**config.mk**
```make
export PLATFORM = ihp-sg13g2
export DESIGN_NAME = sipo_rx
export DESIGN_NICKNAME = d
export VERILOG_FILES = /design/src/rtl/sipo_rx.sv
export SDC_FILE = /design/constraint.sdc
export NUM_CORES = 1
export LEC_CHECK = 0
export BUFFER_PORTS_ARGS = -buffer_cell sg13g2_buf_2
export CAP_MARGIN = 0
export CORE_AREA = 24 24 87 90
export CTS_BUF_LIST = sg13g2_buf_8
export DETAILED_ROUTE_END_ITERATION = 8
export DIE_AREA = 0 0 111 114
export SYNTH_ARGS = -nofsm -noshare
export SYNTH_HDL_FRONTEND = slang
export SYNTH_SLANG_ARGS = --single-unit
export TNS_END_PERCENT = 20
```
**constraint.sdc**
```tcl
create_clock -name clk -period 0.8 [get_ports clk]
set_input_delay 0.08 -clock clk [delete_from_list [all_inputs] [get_ports clk]]
set_output_delay 0.08 -clock clk [all_outputs]
set_load 0.01 [all_outputs]
```
**src/rtl/sipo_rx.sv**
```systemverilog
// Serial-in / parallel-out receiver: assembles DATA_WIDTH serial bits into a word,
// offers it through a valid/ready holding register, and flags words lost to overrun.
`timescale 1ns/1ps

module sipo_rx #(
  parameter int DATA_WIDTH = 4,
  parameter int CLOCK_EDGE = 1,
  parameter int LSB_FIRST  = 1
) (
  input  logic                  clk,
  input  logic                  rst,
  input  logic                  d_in,
  input  logic                  d_valid_in,
  output logic [DATA_WIDTH-1:0] q_out,
  output logic                  q_valid_out,
  input  logic                  q_ready_in,
  input  logic                  out_enable_in,
  output logic                  overrun_out
);

  localparam int CNT_W = (DATA_WIDTH > 1) ? $clog2(DATA_WIDTH) : 1;
  localparam logic [CNT_W-1:0] LAST_CNT = CNT_W'(DATA_WIDTH - 1);
  localparam logic [CNT_W-1:0] CNT_ONE  = CNT_W'(1);

  logic                  act_clk_s;
  logic [DATA_WIDTH-1:0] sreg_r;
  logic [CNT_W-1:0]      cnt_r;
  logic [DATA_WIDTH-1:0] hold_r;
  logic                  full_r;
  logic                  ovr_r;
  logic [DATA_WIDTH-1:0] word_s;
  logic                  complete_s;
  logic                  xfer_s;

  // Falling-edge builds run the same state machine on an inverted clock.
  generate
    if (CLOCK_EDGE != 0) begin : g_rise
      assign act_clk_s = clk;
    end else begin : g_fall
      assign act_clk_s = ~clk;
    end
  endgenerate

  // Next shift value, word completion and handshake transfer decode.
  always_comb begin
    word_s     = '0;
    complete_s = 1'b0;
    xfer_s     = 1'b0;
    if (LSB_FIRST != 0) begin
      word_s = {d_in, sreg_r[DATA_WIDTH-1:1]};
    end else begin
      word_s = {sreg_r[DATA_WIDTH-2:0], d_in};
    end
    complete_s = d_valid_in && (cnt_r == LAST_CNT);
    xfer_s     = full_r && q_ready_in && out_enable_in;
  end

  // Shift register, bit counter, holding register, full and sticky overrun flags.
  always_ff @(posedge act_clk_s or negedge rst) begin
    if (!rst) begin
      sreg_r <= '0;
      cnt_r  <= '0;
      hold_r <= '0;
      full_r <= 1'b0;
      ovr_r  <= 1'b0;
    end else begin
      if (d_valid_in) begin
        sreg_r <= word_s;
        cnt_r  <= complete_s ? '0 : (cnt_r + CNT_ONE);
      end
      // A completed word is accepted only if the holding register is free or draining now.
      if (complete_s) begin
        if (!full_r || xfer_s) begin
          hold_r <= word_s;
          full_r <= 1'b1;
        end else begin
          ovr_r <= 1'b1;
        end
      end else if (xfer_s) begin
        full_r <= 1'b0;
      end
    end
  end

  assign q_out       = out_enable_in ? hold_r : '0;
  assign q_valid_out = out_enable_in & full_r;
  assign overrun_out = ovr_r;

endmodule

```
**After elaboration in Yosys (flattened, before gate mapping)**

Index checks and enable logic that the tools add are counted.

- Output and inout port bits: 6
- Logic and storage cells: 24
- Flip-flop bits (word level): 12

- Equal/unequal tests: 2
- Mux-type cells: 5
- Reduce and logical (&&, ||, !) cells: 9
- Bitwise operators: 2
- $add $sub $neg: 1

Operator list:

| kind | count |
|---|---|
| AND reduction 2 bit | 3 |
| two-way mux 4 bit | 1 |
| logical AND 1 bit | 3 |
| two-way mux 1 bit | 3 |
| adder 2 x 1 -> 2 bit (second input constant) | 1 |
| equality test 2 bit (second input constant) | 1 |
| two-way mux 2 bit | 1 |
| inequality test 2 x 1 -> 1 bit (second input constant) | 1 |
| nonzero test 2 bit | 1 |
| AND 1 bit | 1 |
| logical NOT 1 bit | 1 |
| logical OR 1 bit | 1 |
| NOT 1 bit | 1 |

**Longest topological paths before layout**

Gate-level depths: netlist (run 1).

- Word-level depth: 5
- Mapped depth: 3
- Mapped depth without buffers: 3

**Least setup slack after synthesis (run 1)**

No wires, ideal clock.

- Path type: register to register
- From: reg cnt_r[0]
- To: reg hold_r[1]
- Slack: 0.061 ns
- Arrival time: 0.617 ns
- Period minus slack after synthesis: 0.739 ns
- Path buffers: 0
- Required time: 0.678 ns
- Stages on the path, launching flop included: 4
- Cell sequence: dfrbpq_1 -> nand3_1 -> a21oi_2 -> mux2_1

- Longest elaborated chain between the ends: 3

RTL lines:

| what | line | source |
|---|---|---|
| start, declared | 27 | `logic [CNT_W-1:0] cnt_r;` |
| start signal, assigned | 69 | `cnt_r <= complete_s ? '0 : (cnt_r + CNT_ONE);` |
| equality test 2 bit | 54 | `complete_s = d_valid_in && (cnt_r == LAST_CNT);` |
| logical AND 1 bit | 54 |  |
| AND reduction 2 bit (no line) | -- |  |
| end signal, assigned | 74 | `hold_r <= word_s;` |
| end, declared | 28 | `logic [DATA_WIDTH-1:0] hold_r;` |

Every way passes these cells.
A chain may end at the register's enable or synchronous reset.

**Final worst setup path (run 1)**

- From: reg cnt_r[1]
- To: reg hold_r[3]

The elaborated chain is that of the path after synthesis.

==> results of run 1 <==
-- final cells by class --
type                            count  area share (%)
Timing Repair Buffer               14            12.2
Inverter                            1           0.537
Multi-Input combinational cell     21            26.5
Clock inverter                      1           0.537
Sequential cell                    11            53.3
Clock buffer                        3            6.98
-- Yosys cell counts (all sizes together) --
cell	n	area [um2]
a21oi	1	14.5
and2	5	45.4
dfrbpq	11	539
inv	1	5.44
mux2	7	132
nand2	4	29.0
nand3	1	9.07
o21ai	1	9.07
xnor2	1	14.5
xor2	1	14.5
-- logic make-up after synthesis --
family,share of synthesized area [%]
xor gates and xnor gates,3.57
AOI/OAI and AO/OA,2.90
and+or+nand+nor,10.3
DFF,66.3
buffers and inverters,0.670
muxes,16.3
-- power by group --
| part | total [W] | internal, W | switching (W) |
|---|---|---|---|
| Sequential | 0.00108 | 0.00101 | 0.0000720 |
| Combinational | 0.000278 | 0.000180 | 0.0000972 |
| Clock | 0.000405 | 0.000279 | 0.000125 |
-- worst min path at each step --
stage,to,slack (ps),start
after floorplan,cnt_r[0],150,d_valid_in
after global placement,sreg_r[3],270,rst
after detailed placement,overrun_out,270,overrun_out
after CTS,sreg_r[3],150,rst
after global routing,sreg_r[3],150,rst
final,cnt_r[0],150,rst
-- sequential cells by signal, indices dropped and copies added, names as in the netlist --
register and count:
cnt_r 2, full_r 1, hold_r 4, overrun_out 1, sreg_r 3
-- worst max-delay path: stages, from the launching register on --
cell      delay [ps]
dfrbpq_1         190
nand3_1          120
a21oi_2          130
mux2_1           180
-- per-layer routing --
| layer | wire [um] | vias to the layer above | GRT usage (%) |
|---|---|---|---|
| Metal3 | 655 | 0 | 2.87 |
| Metal2 | 543 | 105 | 3.74 |
| Metal5 | 0 | - | 0 |
| Metal4 | 0 | 0 | 0 |
| Metal1 | - | 156 | - |
-- through the flow --
stage / instances / hold WS (ps) / instance area, um2 / worst slack, ps / total power (W)
3_5_place_dp: 47 / 274 / 936 / 47.5 / 0.00137
5_1_grt: 51 / 149 / 1010 / 3.91 / 0.00186
2_1_floorplan: 33 / 153 / 813 / 60.8 / 0.00126
6_report: 51 / 151 / 1010 / 61.2 / 0.00176
3_3_place_gp: 47 / 273 / 936 / 67.8 / 0.00137
4_1_cts: 51 / 149 / 1010 / 40.2 / 0.00179
-- what timing repair did --
| action | in CTS | in global routing |
|---|---|---|
| endpoints found under the setup margin | 0 | 4 |
| setup buffers | 0 | 0 |
| hold buffers | 0 | 0 |
| gates resized for setup | 0 | 1 |
==> results.md, run 1 <==
- First drt pass iteration count: 3
- Reg2Reg Depth: 3
- Register area share after synthesis: 66.3%
- Critical Path RT: 810 ps
- CTS tree: built
- Initial antenna violation count: 0
- Max-fanout violation count: 0
- CTS clk-pin slew, worst paths: 20 ps
- Fin util: 26.7%
- Unrepaired setup endpoints after global routing: false
- PD cells: 1740 nW/um2
- DR vias/cell: 5.12
- Iter 0 DRT Violations: 10
- Reg2Reg Setup Slack: 60 ps
- Crit path kind: register to register
- Hpwl dp: 1040 um
- Commonest non-fill, non-tap cell in the layout: buf_2
- Number of global-route vias before repair: 332
- Final Cycle Share: 92.3%
- I/O Buffers: 11
- Beginning of the critical path: cnt_r[1]
- Mapped Nets: 39
- Core area: 3800 um2
- Cell row count: 16
- Cells after Synth: 33
- First-pass GRT wire length: 2020 um
- Capturing point of the worst reg2reg path: hold_r[3]
- Min-Delay Path Class: primary input to asynchronous set/reset pin
- Die Span Y: 114 um
- Antenna cells: 0
- Max Root-Sink Buffers: 2
- CP endpoint kind: register
- Num CTS Buffers: 3
- Nets: 58
- Final hold vios: 0
- FF/Latch Area: 541 um2
- Worst vdd ir: 3.24 mV
- Share of cells above drive strength 1: 39.2%
- #FFs+latches synth: 11
- Gr ovfl total: 0
- Syn avg cell area: 24.6 um2
- Die footprint: 12700 um2
- Htree depth: 1
- Warnings, synthesis: 1
- Most frequent cells in the layout: buf_2, dfrbpq_1, and2_1
- Fill cells: 265
- # setup viols final: 0
- Static leakage: 179 nW
- Worst EP arrival: 750 ps
- Wirelength, routed: 1200 um
- Max-slew headroom: 95.1%
- Vias post-DR: 261
- Max-Cap Viols: 0
- Max frequency: 1350 MHz
- Largest net degree at the start of global routing: 9
- Worst-Margin Slew: 122 ps
- GRT Total Usage: 1.63%
- Fin. max-slew vios: 0
- # IOs: 12
- Die width: 111 um
- Yosys cell types: 11
- Reg-to-Reg Start: cnt_r[1]
- WL/cell: 23.5 um
- # Taps: 0
- Mapped Area: 813 um2
- Crit start category: register
- Clock Sink Count: 11
- Outcome: complete, no violations
- Clock skew: 0.745 ps
- Post-route DRC: 0
- Area occupied by multi-input gates: 269 um2
- Worst-path fanout max: 4
- Antenna-violating nets left: 0
- P&R area growth vs syn: 24.8%
- Worst skew pair latency: 120 ps
- Starting Density: 21.4%
- CP endpoint: hold_r[3]
- Root buffer cell: buf_8
- TNS Setup: 0 ps
- Placer Congestion: 0.499
- Final Critical Period: 739 ps
Note: power is estimated with default switching activity, not from simulation.
==> run 2, diff against run 1 <==
--- a/config.mk
+++ b/config.mk
@@ -5,6 +5,7 @@
 export SDC_FILE = /design/constraint.sdc
 export NUM_CORES = 1
 export LEC_CHECK = 0
+export ABC_AREA = 1
 export BUFFER_PORTS_ARGS = -buffer_cell sg13g2_buf_2
 export CAP_MARGIN = 0
 export CORE_AREA = 24 24 87 90
==> run 2 against run 1 <==
- wire length grew 12%
- fmax rose by 6.0%
- die area stayed put
- clock skew up 1.3 ps
- total power is 2.7% higher
- critical path depth up 2
- final cell count rose by 27%
- flip-flop and latch count is the same
- critical path type unchanged
- largest power group unchanged
==> results.md, run 2 <==
- Outcome: complete, no violations
- Fin. max-slew vios: 0
- I/O Buffers: 11
- Cell row count: 16
- Crit-path max cell delay: 200 ps
- Final Cell Area: 1040 um2
- Commonest non-fill, non-tap cell in the layout: nand2_1
- Cell accounting for the most synthesized area: dfrbpq_1
- Min-Delay Path Class: primary input to register
- Primary FF master, synth: dfrbpq_1
- Die width: 111 um
- Final Critical Period: 697 ps
- Num CTS Buffers: 3
- Most frequent cells in the layout: nand2_1, dfrbpq_1, buf_2
- Nets: 72
- Most numerous cell in the Yosys netlist: nand2_1
- Seq pwr share: 60.3%
- Placer Congestion: 0.499
- #FFs+latches synth: 11
- Unrepaired setup endpoints after global routing: false
- Max frequency: 1440 MHz
- Clock power frac: 22.5%
- Worst-path fanout max: 6
- Hold buffer count at CTS: 0
- Slowest cell on crit path: dfrbpq_1
- Net Sw Frac: 19.6%
- Max reg flops: 4
- Antenna cells: 0
- Core area: 3800 um2
- Clock Sink Count: 11
- Max-slew headroom: 93.0%
- Register area share after synthesis: 62.8%
- WL/cell: 20.6 um
- Iter 0 DRT Violations: 11
- Final hold vios: 0
- Final Cycle Share: 87.1%
- Post-cts sizing count: 0
- Hpwl dp: 1090 um
- CP top delay family: simple AND/OR/NAND/NOR gates
- Max-fanout violation count: 0
- Fin util: 27.4%
- Mapped Nets: 55
- Switching power: 0.000355 W
- Hold Slack: 147 ps
- DR vias/cell: 5.32
- Worst EP arrival: 700 ps
- Post-CTS setup buffer count: 0
- CTS clk-pin slew, worst paths: 30 ps
- First drt pass iteration count: 2
- Worst-path cell chain: nand2_2 -> nor2b_2 -> nand2_2 -> nand2_1 -> nand2_1
- Area contributors post-synth: dfrbpq_1, nand2_1, nand3_1, inv_1, nand2_2
- Yosys cell types: 13
- Top cells by count, synth: nand2_1, dfrbpq_1, inv_1
- Critical Path RT: 810 ps
- Crit start category: register
- Crit path kind: register to register
- Root buffer cell: buf_8
- TNS Setup: 0 ps
- Wirelength, routed: 1340 um
- Max-Cap Viols: 0
- Largest net degree at the start of global routing: 9
- Clock skew: 2.03 ps
- Initial antenna violation count: 0
- Starting Density: 22.6%
- CP endpoint kind: register
- Crit path buffers/inverters: 0
- # setup viols final: 0
- # Taps: 0
- GRT Total Usage: 1.59%
- Die footprint: 12700 um2
- PD cells: 1740 nW/um2
- Antenna-violating nets left: 0
- Placed cell area: 965 um2
- Routed wl Metal3: 786 um
- Gr ovfl total: 0
- Total power: 0.00181 W
- Worst skew pair latency: 120 ps
- Htree depth: 1
- Worst-Margin Slew: 176 ps
- Cells after Synth: 49
- First-pass GRT wire length: 2130 um
- Combinational share of power: 17.2%
- Worst vdd ir: 5.12 mV
- Number of global-route vias before repair: 396
- Post-route DRC: 0
- CTS tree: built
- Share of cells above drive strength 1: 27.7%
- Max Root-Sink Buffers: 2
- Die Span Y: 114 um
- # IOs: 12
- WL Metal2: 551 um
- Syn avg cell area: 17.5 um2
- Largest regs: hold_r: 4 flops, sreg_r: 3 flops, cnt_r: 2 flops
- Biggest register: hold_r
- Vias post-DR: 346
- Mapped Area: 858 um2
- Metal4 WL: 0 um
- Top cell type's share of synthesized area: 62.8%
- P&R area growth vs syn: 21.4%
- Warnings, synthesis: 1
- Pint: 0.00145 W
- Static leakage: 174 nW
-- run 2: cell count changes in the layout (fill, tap and decap cells not counted), sizes merged --
cell    change
nand3       +3
inv         +5
nand2      +15
and2        -5
mux2        -6
nor2b       +1
buf         -2
nor2        +1
nand2b      +2
-- run 2: per-layer routing --
layer	up-vias	share of wire, %	track usage [%]
Metal5	-	0	0
Metal4	0	0	0
Metal3	0	59	3.61
Metal2	155	41	2.58
Metal1	191	-	-
-- run 2: worst min-delay path, cell delays in order --
cell	delay (ps)
buf_2	60
nand3_1	40
nand2_1	50
-- run 2: power by group through the flow --
stage	clock (W)	combinational (W)	sequential [W]
finish	0.000408	0.000311	0.00109
global route	0.000438	0.000360	0.00111
CTS	0.000415	0.000319	0.00110
detailed placement	0	0.000319	0.00110
global placement	0	0.000312	0.00109
floorplan	0	0.000201	0.00108
-- run 2: final cells by class --
| cell class | instances | area (um2) |
|---|---|---|
| Fill cell | 281 | 2760 |
| Multi-Input combinational cell | 32 | 287 |
| Clock inverter | 1 | 5.44 |
| Inverter | 6 | 32.7 |
| Sequential cell | 11 | 539 |
| Timing Repair Buffer | 12 | 107 |
| Clock buffer | 3 | 70.8 |
-- run 2: kinds of logic after synthesis --
logic type	after synthesis	synth area share, %
mux	1	2.33
compound gates	2	2.11
xor+xnor	2	3.38
buf+inv	6	3.81
flops	11	62.8
simple gates	27	25.6
-- run 2: final timing paths --
path                           from   endpoint  slack (ps)  cells past startpoint
max                        cnt_r[0]  hold_r[2]         100                      5
min                            d_in  hold_r[3]         150                      3
max reg2reg                cnt_r[0]  hold_r[2]         100                      5
min reg2reg                cnt_r[0]   cnt_r[0]         280                      1
max in group asynchronous       rst  hold_r[2]         410                      2
min in group asynchronous       rst  sreg_r[3]         210                      1
-- run 2: per-stage QoR --
stage                     std cells  setup WS (ps)
after floorplan                  49            178
after global placement           61            132
after detailed placement         61            102
after CTS                        65           96.2
after global routing             65           27.4
final                            65            103
==> run 3, diff against run 2 <==
==> constraint.sdc (replaced) <==
create_clock -name clk -period 0.85 [get_ports clk]
set_input_delay 0.1275 -clock clk [delete_from_list [all_inputs] [get_ports clk]]
set_output_delay 0.1275 -clock clk [all_outputs]
set_load 0.01 [all_outputs]
==> run 3 against run 2 <==
- combinational power is 6.8% lower
- global-route usage about the same
- via count down 0.87%
- critical path depth is the same
- wire length fell by 4.8%
- clock-buffer cell count unchanged
- critical path type unchanged
- critical endpoint is now hold_r[1]
- largest cell class unchanged
==> results.md, run 3 (synthesis gave the netlist of run 2 again) <==
- Post-CTS setup buffer count: 0
- # IOs: 12
- Reg2Reg Depth: 5
- Root buffer cell: buf_8
- Hpwl dp: 1040 um
- Critical Path RT: 860 ps
- Final Cell Area: 1040 um2
- DR vias/cell: 5.28
- Outcome: complete, no violations
- Clock power frac: 22.9%
- Cell row count: 16
- First-pass GRT wire length: 2040 um
- Share of cells above drive strength 1: 29.2%
- Antenna cells: 0
- Crit path kind: register to register
- Metal4 WL: 0 um
- I/O Buffers: 11
- Gr ovfl total: 0
- Number of global-route vias before repair: 367
- Clock skew: 0.880 ps
- Most frequent cells in the layout: nand2_1, buf_2, dfrbpq_1
- Largest net degree at the start of global routing: 8
- Unrepaired setup endpoints after global routing: false
- Worst-Margin Slew: 163 ps
- Placer Congestion: 0.497
- Max frequency: 1440 MHz
- Max-slew headroom: 93.5%
- Die Span Y: 114 um
- Fill cells: 272
- Max-Cap Viols: 0
- Worst EP arrival: 700 ps
- Seq pwr share: 60.0%
- CP endpoint kind: register
- Post-route DRC: 0
- PD cells: 1630 nW/um2
- Initial antenna violation count: 0
- Biggest register: hold_r
- Pint: 0.00137 W
- Starting Density: 22.6%
- Die footprint: 12700 um2
- WL Metal2: 501 um
- Switching power: 0.000331 W
- Core area: 3800 um2
- Area occupied by multi-input gates: 287 um2
- Hold buffer count at CTS: 0
- Nets: 72
- Worst vdd ir: 4.72 mV
- GRT Total Usage: 1.61%
- Final hold vios: 0
- Worst-path fanout max: 6
- Pre-CTS setup slack: 107 ps
- Net Sw Frac: 19.5%
- Commonest non-fill, non-tap cell in the layout: nand2_1
- Clock Sink Count: 11
- Wirelength, routed: 1270 um
- Max reg flops: 4
- P&R area growth vs syn: 21.6%
- Crit start category: register
- Worst skew pair latency: 130 ps
- First drt pass iteration count: 2
- Max Root-Sink Buffers: 2
- Largest regs: hold_r: 4 flops, sreg_r: 3 flops, cnt_r: 2 flops
- Fin. max-slew vios: 0
- Min-Delay Path Class: primary input to register
- Placed cell area: 967 um2
- Static leakage: 176 nW
- WHS Path Cells: 3
- Top Usage Layer GRT: Metal3
- Post-cts sizing count: 0
- # Taps: 0
- Metal3 Use GR: 3.61%
- Htree depth: 1
- Metal2 GRT Util: 2.66%
- Routed wl Metal3: 773 um
- Combinational share of power: 17.0%
- Worst setup margin: 157 ps
- Antenna-violating nets left: 0
- WL/cell: 19.6 um
- Final Cycle Share: 81.6%
- Num CTS Buffers: 3
- CTS tree: built
- Final Critical Period: 693 ps
- # setup viols final: 0
- Iter 0 DRT Violations: 6
- Max-fanout violation count: 0
- CTS clk-pin slew, worst paths: 30 ps
- FF/Latch Area: 539 um2
- TNS Setup: 0 ps
- Die width: 111 um
- GR Layer Usage Metal4: 0%
- Vias post-DR: 343
[run 3: worst max-delay path, stage by stage, from the launching register on]
cell      delay [ps]
dfrbpq_1         200
nand2_2           70
nor2b_2          120
nand2_2          100
nand2_1           50
nand2_1           40
[run 3: path summary, 6_finish.rpt]
check,end,from,slack (ps)
max,hold_r[1],cnt_r[0],160
min,hold_r[3],d_in,190
min in group asynchronous,sreg_r[2],rst,210
max reg2reg,hold_r[1],cnt_r[0],160
min reg2reg,overrun_out,overrun_out,280
max in group asynchronous,hold_r[2],rst,470
[run 3: per-layer routing]
metal   vias to the layer above  part of all wire, %
Metal5                        -                    0
Metal4                        0                    0
Metal3                        0                   61
Metal2                      152                   39
Metal1                      191                    -
[run 3: stage by stage]
stage / util, % / hold slack, ps / total power (W) / cells
after floorplan: - / 199 / 0.00121 / 49
after global placement: 25.4 / 274 / 0.00133 / 61
after detailed placement: 25.4 / 275 / 0.00133 / 61
after CTS: 27.4 / 185 / 0.00172 / 65
after global routing: 27.4 / 197 / 0.00180 / 65
final: 27.4 / 190 / 0.00170 / 65
[run 3: layout make-up]
cell class                      instances  share of cell area (%)
Clock buffer                            3                    6.78
Inverter                                6                    3.13
Timing Repair Buffer                   12                    10.4
Clock inverter                          1                   0.522
Sequential cell                        11                    51.7
Multi-Input combinational cell         32                    27.5
[run 3: power groups by stage]
stage          Sequential [W]  Clock (W)  Combinational [W]
2_1_floorplan         0.00102          0           0.000189
3_3_place_gp          0.00103          0           0.000293
3_5_place_dp          0.00103          0           0.000296
4_1_cts               0.00103   0.000400           0.000297
5_1_grt               0.00104   0.000424           0.000333
6_report              0.00102   0.000390           0.000290
